**config.mk**
```make
export PLATFORM = ihp-sg13g2
export DESIGN_NAME = control_unit
export DESIGN_NICKNAME = d
export VERILOG_FILES = /design/src/rtl/cpu_pkg.sv /design/src/rtl/ctrl_decode.sv /design/src/rtl/control_unit.sv
export SDC_FILE = /design/constraint.sdc
export NUM_CORES = 1
export LEC_CHECK = 0
export ABC_AREA = 1
export BUFFER_PORTS_ARGS = -buffer_cell sg13g2_buf_2
export CAP_MARGIN = 20
export CORE_AREA = 35 35 98 101
export DETAILED_ROUTE_END_ITERATION = 8
export DIE_AREA = 0 0 133 136
export GPL_TIMING_DRIVEN = 0
export SETUP_SLACK_MARGIN = 0.2
export SYNTH_ARGS = -nofsm -noshare
export SYNTH_HDL_FRONTEND = slang
export SYNTH_SLANG_ARGS = --single-unit
```
**constraint.sdc**
```tcl
create_clock -name clk -period 3.02 [get_ports clk]
set_input_delay 0.604 -clock clk [delete_from_list [all_inputs] [get_ports clk]]
set_output_delay 0.604 -clock clk [all_outputs]
set_load 0.01 [all_outputs]
```
**src/rtl/cpu_pkg.sv**
```systemverilog
// Shared definitions for the RISC control path: opcodes, FSM states, ALU codes
// and the control vector that the decoder hands back to the sequencer.
package cpu_pkg;

  localparam logic [3:0] OP_ADD  = 4'h0;
  localparam logic [3:0] OP_SUB  = 4'h1;
  localparam logic [3:0] OP_AND  = 4'h2;
  localparam logic [3:0] OP_OR   = 4'h3;
  localparam logic [3:0] OP_XOR  = 4'h4;
  localparam logic [3:0] OP_SLL  = 4'h5;
  localparam logic [3:0] OP_SRL  = 4'h6;
  localparam logic [3:0] OP_ADDI = 4'h7;
  localparam logic [3:0] OP_LW   = 4'h8;
  localparam logic [3:0] OP_SW   = 4'h9;
  localparam logic [3:0] OP_BEQ  = 4'hA;
  localparam logic [3:0] OP_JMP  = 4'hB;
  localparam logic [3:0] OP_HALT = 4'hF;

  localparam logic [3:0] ALU_ADD = 4'h0;
  localparam logic [3:0] ALU_SUB = 4'h1;
  localparam logic [3:0] ALU_AND = 4'h2;
  localparam logic [3:0] ALU_OR  = 4'h3;
  localparam logic [3:0] ALU_XOR = 4'h4;
  localparam logic [3:0] ALU_SLL = 4'h5;
  localparam logic [3:0] ALU_SRL = 4'h6;

  typedef enum logic [2:0] {
    S_FETCH  = 3'd0,
    S_DECODE = 3'd1,
    S_EXEC   = 3'd2,
    S_MEM    = 3'd3,
    S_WB     = 3'd4,
    S_HALT   = 3'd5
  } state_e;

  typedef struct packed {
    logic [3:0] alu_op;
    logic       sel1;
    logic [1:0] sel2;
    logic       sel3;
    logic       sel5;
    logic       sel6;
    logic       re;
    logic       wr;
    logic       reg_wrt;
    logic       pc_sel;
    logic       im_select;
    logic       branch;
    logic       halted;
  } ctrl_t;

  function automatic logic is_rtype(input logic [3:0] op);
    return op <= OP_SRL;
  endfunction

  function automatic logic is_itype(input logic [3:0] op);
    return (op == OP_ADDI) || (op == OP_LW) || (op == OP_SW);
  endfunction

  function automatic logic is_nop(input logic [3:0] op);
    return (op >= 4'hC) && (op <= 4'hE);
  endfunction

  // R-type ops carry their own ALU code; address/immediate maths adds, BEQ compares by subtracting.
  function automatic logic [3:0] alu_sel(input logic [3:0] op);
    if (is_rtype(op)) return op;
    if (op == OP_BEQ) return ALU_SUB;
    return ALU_ADD;
  endfunction

endpackage

```
**src/rtl/ctrl_decode.sv**
```systemverilog
// Combinational control-vector decode from the sequencer state and the
// instruction opcode; no state of its own.
module ctrl_decode
  import cpu_pkg::*;
#(
  parameter logic [3:0] HALT_OP = 4'hF
) (
  input  state_e     state,
  input  logic [3:0] op,
  input  logic       mem_last,
  output ctrl_t      ctrl
);

  always_comb begin
    ctrl = '0;
    case (state)
      S_FETCH: begin
        ctrl.im_select = 1'b1;
      end
      S_DECODE: begin
        ctrl.pc_sel = (op != HALT_OP) && is_nop(op);
      end
      S_EXEC: begin
        ctrl.alu_op = alu_sel(op);
        if (is_rtype(op)) begin
          ctrl.sel1 = 1'b1;
        end else if (is_itype(op)) begin
          ctrl.sel2 = 2'd1;
        end else if (op == OP_BEQ) begin
          ctrl.branch = 1'b1;
          ctrl.pc_sel = 1'b1;
        end else if (op == OP_JMP) begin
          ctrl.sel6   = 1'b1;
          ctrl.pc_sel = 1'b1;
        end
      end
      S_MEM: begin
        // Address operands stay selected so the RAM address is stable for the whole access.
        ctrl.alu_op = alu_sel(op);
        ctrl.sel2   = 2'd1;
        ctrl.re     = (op == OP_LW);
        ctrl.wr     = (op == OP_SW);
        ctrl.pc_sel = (op == OP_SW) && mem_last;
      end
      S_WB: begin
        ctrl.alu_op  = alu_sel(op);
        ctrl.sel2    = is_itype(op) ? 2'd1 : 2'd0;
        ctrl.sel1    = is_rtype(op) || (op == OP_ADDI);
        ctrl.sel3    = (op == OP_LW);
        ctrl.reg_wrt = 1'b1;
        ctrl.pc_sel  = 1'b1;
      end
      S_HALT: begin
        ctrl.halted = 1'b1;
      end
      default: begin
        ctrl = '0;
      end
    endcase
  end

endmodule

```
**src/rtl/control_unit.sv**
```systemverilog
// Multi-cycle FETCH/DECODE/EXEC/MEM/WB sequencer for the 16-bit RISC datapath;
// holds state, latched opcode, MEM wait counter and carry flag.
module control_unit
  import cpu_pkg::*;
#(
  parameter int         MEM_WAIT = 1,
  parameter logic [3:0] HALT_OP  = 4'hF
) (
  input  logic       clk,
  input  logic       reset,
  input  logic [3:0] opcode,
  input  logic       carry,
  input  logic       run,
  output logic [3:0] alu_op,
  output logic       sel1,
  output logic [1:0] sel2,
  output logic       sel3,
  output logic       sel5,
  output logic       sel6,
  output logic       re,
  output logic       wr,
  output logic       reg_wrt,
  output logic       pc_sel,
  output logic       im_select,
  output logic       branch,
  output logic       carry_flag,
  output logic       halted
);

  state_e     state_q, state_d;
  logic [3:0] op_q, op_d;
  logic [3:0] cnt_q, cnt_d;
  logic       carry_flag_q, carry_flag_d;
  logic [3:0] op_eff;
  ctrl_t      ctrl;

  // op_q only becomes valid at the end of DECODE, so DECODE itself looks at the live opcode.
  assign op_eff = (state_q == S_DECODE) ? opcode : op_q;

  always_ff @(posedge clk or negedge reset) begin
    if (!reset) begin
      state_q      <= S_FETCH;
      op_q         <= 4'h0;
      cnt_q        <= 4'h0;
      carry_flag_q <= 1'b0;
    end else begin
      state_q      <= state_d;
      op_q         <= op_d;
      cnt_q        <= cnt_d;
      carry_flag_q <= carry_flag_d;
    end
  end

  always_comb begin
    state_d      = state_q;
    op_d         = op_q;
    cnt_d        = cnt_q;
    carry_flag_d = carry_flag_q;
    case (state_q)
      S_FETCH: begin
        state_d = S_DECODE;
      end
      S_DECODE: begin
        op_d = opcode;
        if (opcode == HALT_OP)   state_d = S_HALT;
        else if (is_nop(opcode)) state_d = S_FETCH;
        else                     state_d = S_EXEC;
      end
      S_EXEC: begin
        if (is_rtype(op_q) || (op_q == OP_ADDI)) begin
          carry_flag_d = carry;
          state_d      = S_WB;
        end else if ((op_q == OP_LW) || (op_q == OP_SW)) begin
          cnt_d   = 4'(MEM_WAIT);
          state_d = S_MEM;
        end else begin
          state_d = S_FETCH;
        end
      end
      S_MEM: begin
        if (cnt_q == 4'd0) begin
          state_d = (op_q == OP_LW) ? S_WB : S_FETCH;
        end else begin
          cnt_d = cnt_q - 4'd1;
        end
      end
      S_WB: begin
        state_d = S_FETCH;
      end
      S_HALT: begin
        if (run) state_d = S_FETCH;
      end
      default: begin
        state_d = S_FETCH;
      end
    endcase
  end

  ctrl_decode #(
    .HALT_OP (HALT_OP)
  ) u_decode (
    .state    (state_q),
    .op       (op_eff),
    .mem_last (cnt_q == 4'd0),
    .ctrl     (ctrl)
  );

  assign alu_op     = ctrl.alu_op;
  assign sel1       = ctrl.sel1;
  assign sel2       = ctrl.sel2;
  assign sel3       = ctrl.sel3;
  assign sel5       = ctrl.sel5;
  assign sel6       = ctrl.sel6;
  assign re         = ctrl.re;
  assign wr         = ctrl.wr;
  assign reg_wrt    = ctrl.reg_wrt;
  assign pc_sel     = ctrl.pc_sel;
  assign im_select  = ctrl.im_select;
  assign branch     = ctrl.branch;
  assign halted     = ctrl.halted;
  assign carry_flag = carry_flag_q;

endmodule

```
After elaboration in Yosys (flattened, before gate mapping)
Cells that the tools add are included.
{"block": "word_totals", "reg_bits": 12, "latchBits": 0, "ramBits": 0, "romBits": 0, "mem_count": 0}
{"block": "classes", "n_addsub": 1, "n_mul": 0, "div": 0, "n_lt_le_gt_ge": 6, "eq_ne": 20, "n_shift": 0, "mux": 54, "bitwise_logic": 0, "n_reduce_logical": 15}
{"cell": "$mux 4", "count": 12}
{"cell": "$eq 4x4->1 const B", "count": 7}
{"cell": "$mux 1", "count": 27}
{"cell": "$mux 3", "count": 5}
{"cell": "$pmux 3 s5", "count": 1}
{"cell": "$pmux 4 s3", "count": 1}
{"cell": "$eq 4x3->1 const B", "count": 2}
{"cell": "$ge 4x4->1 const B", "count": 2}
{"cell": "$le 4x3->1 const B", "count": 2}
{"cell": "$le 4x4->1 const B", "count": 2}
{"cell": "$mux 2", "count": 4}
{"cell": "$ne 2x2->1 const B", "count": 4}
{"cell": "$pmux 4 s2", "count": 1}
{"cell": "$eq 3x2->1 const B", "count": 2}
{"cell": "$eq 3x3->1 const B", "count": 2}
{"cell": "$pmux 2 s3", "count": 1}
{"cell": "$logic_or 1x1->1", "count": 5}
{"cell": "$logic_and 1x1->1", "count": 4}
{"cell": "$logic_not 4->1", "count": 1}
{"cell": "$ne 4x4->1 const B", "count": 1}
{"cell": "$pmux 1 s4", "count": 1}
{"cell": "$reduce_and 2->1", "count": 2}
{"cell": "$reduce_and 4->1", "count": 1}
{"cell": "$sub 4x1->4 const B", "count": 1}
{"cell": "other kinds (5)", "count": 5}

Logic depth before layout (Yosys ltp)
{"block": "depth", "ltp_word": 10, "mapped_depth": 9, "ltp_nobuf": 9}

By module
Synthesis repeated with hierarchy kept, for this count alone.
{"block": "hier_totals", "hier_cells": 122, "area_unflattened_um2": 1527.7}
{"mod": "control_unit", "n_inst": 1, "cells_each": 71, "area_per_inst_um2": 1105.0, "seq_area_each_um2": 587.9}
{"mod": "ctrl_decode", "n_inst": 1, "cells_each": 51, "area_per_inst_um2": 422.8, "seq_area_each_um2": 0.0}

Least setup slack after synthesis
No wires, ideal clock.
{"block": "synth_path", "kind": "input to output", "startpoint": "input opcode[3]", "endpoint": "output pc_sel", "t_arrival_ps": 1186, "required_time_ps": 2416, "setup_slack_ps": 1230, "stages": 8, "path_cell_list": "inv_1 nor3_1 nor2_2 nor2_2 nand2_2 nor2_2 nand2b_2 nand2_1"}
{"block": "synth_between", "elab_chain_len": 7, "word_cells_on_any_way": 20, "cone_classes": "3 x order compare; 6 x eq/ne; 6 x mux; 5 x reduce/logical"}
{"item": "from (decl)", "line_no": "control_unit.sv:11", "rtl": "input logic [3:0] opcode,"}
{"item": "$mux 4 (*)"}
{"item": "$eq 4x4->1 (tied with other cells)", "line_no": "ctrl_decode.sv:32", "rtl": "end else if (op == OP_JMP) begin"}
{"item": "$mux 1 / $logic_or 1x1->1 (equally long branches)", "line_no": "ctrl_decode.sv:32, cpu_pkg.sv:57"}
{"item": "$mux 1 / $logic_or 1x1->1 (equally long branches)", "line_no": "ctrl_decode.sv:29, cpu_pkg.sv:57"}
{"item": "$mux 1", "line_no": "ctrl_decode.sv:27", "rtl": "end else if (is_itype(op)) begin"}
{"item": "$mux 1", "line_no": "ctrl_decode.sv:25", "rtl": "if (is_rtype(op)) begin"}
{"item": "$pmux 1 s4 (*)", "line_no": "ctrl_decode.sv:16", "rtl": "case (state)"}
{"item": "to (decl)", "line_no": "control_unit.sv:23", "rtl": "output logic pc_sel,"}
Mark *: on every way between the ends. The rest lies on a longest branch, timed or not.

Worst setup path after layout
{"block": "layout_path", "startpoint": "input opcode[3]", "endpoint": "output alu_op[0]"}
{"block": "layout_between", "elab_chain_len": 8, "word_cells_on_any_way": 22, "cone_classes": "1 x order compare; 1 x eq/ne; 20 x mux"}
{"item": "$mux 4 (*)"}
{"item": "$eq 4x4->1", "line_no": "cpu_pkg.sv:67", "rtl": "if (op == OP_BEQ) return ALU_SUB;"}
{"item": "$mux 1 (2 in a row)", "line_no": "cpu_pkg.sv:67"}
{"item": "$mux 1", "line_no": "ctrl_decode.sv:16"}
{"item": "$mux 4", "line_no": "cpu_pkg.sv:68", "rtl": "return ALU_ADD;"}
{"item": "$mux 4", "line_no": "cpu_pkg.sv:67"}
{"item": "$pmux 4 s3 (*)", "line_no": "ctrl_decode.sv:16"}
{"item": "to (decl)", "line_no": "control_unit.sv:14", "rtl": "output logic [3:0] alu_op,"}
Mark *: on every way between the ends. The rest lies on a longest branch, timed or not. The select of a mux whose other input is x is not followed.

==> metrics <==
Switching Share=0.378; Worst Max-Slew Pin Slew=approximately 0.26 ns; Synth warnings=1; count leader, synth=nand2_1; Reg power frac=0.476; ys flop type=dfrbpq_1; maximum buffer depth of the clock tree=2; Final setup violation count=0; Internal=between 400 and 500 µW; Post-DRT Antenna Nets=0; HP Class=reg -> reg; Reg area=~590 µm²; min-delay src=cnt_q[3]$_DFFE_PN0P_; filler instances=257; worst rel slew slack=0.897; post-synth top area share=0.401; core area=about 3800 µm²; DRC errors left=0; number of cells on the worst reg-to-reg path=7; final core utilization=0.452; Achievable Freq=490 MHz; CTS Sinks=12; drt initial violations=between 40 and 50; clock transition at the registers of the reported paths=0.06 ns; biggest area consumer among synthesized cells=dfrbpq_1; critical path peak fanout=6; tap cells=0; CTS tree=done; Clock power frac=0.068; n_diodes=0; global-route Metal4 utilization=0; CP Launch Type=input port; R2R setup slack=roughly 1.8 ns; design area=about 1700 µm²; synth cell count leaders=22 x nand2_1, 13 x inv_1, 12 x dfrbpq_1; leakage power=0.134 µW; cell row count=16; FF-to-FF End=state_q[2]$_DFFE_PN0P_; worst path required time=between 2 and 2.5 ns; Distinct cells, synth=23; sequential fraction of the synthesis area=0.401; Final Worst Setup Slack=around 0.98 ns; Final GP Congestion=0.502; combinational share of power=0.457; TNS Setup=0 ns; syn_area_per_cell=between 10 and 15 µm²; cell area after placement=1690 µm²; power per cell area=about 420 nW/µm²; Max IR drop VDD=between 3 and 4 mV; Detailed Routing Iterations Pass 1=4; global-route wire length before repair=~5000 µm; share of cells above drive strength 1=0.310; WHS Endpoint=cnt_q[3]$_DFFE_PN0P_; postcts setup bufs=0; RSZ-0062 raised after global routing=no; critical path class=in -> out; synthesized area=1460 µm²; worst clock skew=0.00664 ns; GRT overflow=0; post-cts resize count=0; Post-CTS Hold Buffers=0; outcome=finished clean; WL final=between 3000 and 4000 µm; gr busiest metal=Metal2; CTS buffer count=3; cells after synthesis=113; P_sw=between 200 and 300 µW; dominant cells by area after synthesis=dfrbpq_1 40%, nand2_1 11%, inv_1 4.8%; vias in the first global route=756; total power=around 700 µW; post-route clock period utilization=0.676; synth-to-layout area growth=17.5%; max-capacitance violation count=0; post-layout min period=between 2 and 2.5 ns; pre-CTS setup slack=0.980 ns; Die ar.=between 15000 and 20000 µm²; initial cell density of the core=0.385; clk root buf=buf_2; grt Metal3 use=0.0418; worst r2r src=state_q[2]$_DFFE_PN0P_; worst skew pair latency=0.16 ns; largest net degree at the start of global routing=9; num ports=26; Hold Path Depth=2; die extent in x=133 µm; register bit total from synthesis=12; Data arrival, critical path=between 1 and 1.5 ns; total number of vias=approximately 770; DR vias/cell=between 5 and 6; Multi-input gate area=737 µm²; DR WL/cell=23.7 µm; Nets=~150; initial antenna violation count=0; Metal2 Track Usage GR=0.0616; Chip Height=between 100 and 150 µm; post-DP HPWL=about 2900 µm; endpoints failing hold=0; Slew Viols, Final=0; max-fanout violation count=0; total track usage=0.0253; IO buf count=22; # H-tree levels=1; Crit. End Element=primary output
==> power groups by stage <==
stage	registers, µW	clock network [µW]	logic (µW)
after floorplan	339	0	231
after global placement	344	0	326
after detailed placement	345	0	332
after CTS	341	50.7	333
after global routing	345	54.8	371
final	342	48.5	328
==> stage by stage <==
step / hold slack (ns) / cells
CTS: 0.277 / 142
global route: 0.300 / 142
detailed placement: 0.261 / 139
global placement: 0.258 / 137
floorplan: 0.249 / 115
finish: 0.277 / 142
==> placed cells by master, fill, tap and decap left out, types with 2 or more instances in the layout <==
cell type	netlist	routed
inv_1	13	13
nor3_2	3	3
nor2_2	4	4
nor2b_1	2	2
nor3_1	5	5
o21ai_1	7	7
buf_2	0	25
nand2_1	22	22
tielo	1	3
inv_4	3	3
nand3_1	7	7
a21oi_1	7	7
nand4_1	2	2
nand2_2	6	6
dfrbpq_1	12	12
buf_1	3	5
nor2_1	9	9
==> logic make-up (layout without fill, tap and decap cells) <==
family / after synthesis / after routing / share of synthesized area
compound gates: 15 / 15 / 0.0967
other cells: 1 / 3 / 0.00496
flops: 12 / 12 / 0.401
mux: 1 / 1 / 0.0124
buf+inv: 20 / 47 / 0.0905
simple gates: 64 / 64 / 0.394
==> worst max-delay path, cell delays in order <==
cell and delay [ns]:
buf_2 0.06, inv_1 0.04, nor3_1 0.15, nor2_2 0.10, nor2_2 0.13, nand3_1 0.13
o21ai_1 0.11, buf_2 0.12
==> worst max path at each step <==
stage,depth (start not counted),slack (ns),end,start
floorplan,8,1.23,pc_sel,opcode[3]
global placement,8,1.02,alu_op[0],opcode[3]
detailed placement,8,0.98,alu_op[0],opcode[3]
CTS,8,0.97,alu_op[0],opcode[3]
global route,8,0.91,alu_op[0],opcode[3]
finish,8,0.98,alu_op[0],opcode[3]
==> registers in the layout, summed over array words and instances (netlist names) <==
register	count
carry_flag	1
cnt_q	4
op_q	4
state_q	3
==> metal layers <==
metal / part of all wire / wire length (µm)
Metal2: 0.56 / 1890
Metal3: 0.44 / 1470
Metal4: 0.0024 / 8
Metal5: 0 / 0
==> layout make-up <==
class,count,share of cell area
multi-input combinational,80,0.428
tie,3,0.0127
buffer,3,0.0127
inverter,17,0.0643
clock buffer,3,0.0158
sequential,12,0.342
timing repair buffer,24,0.124
(Power assumes the default switching activity.)
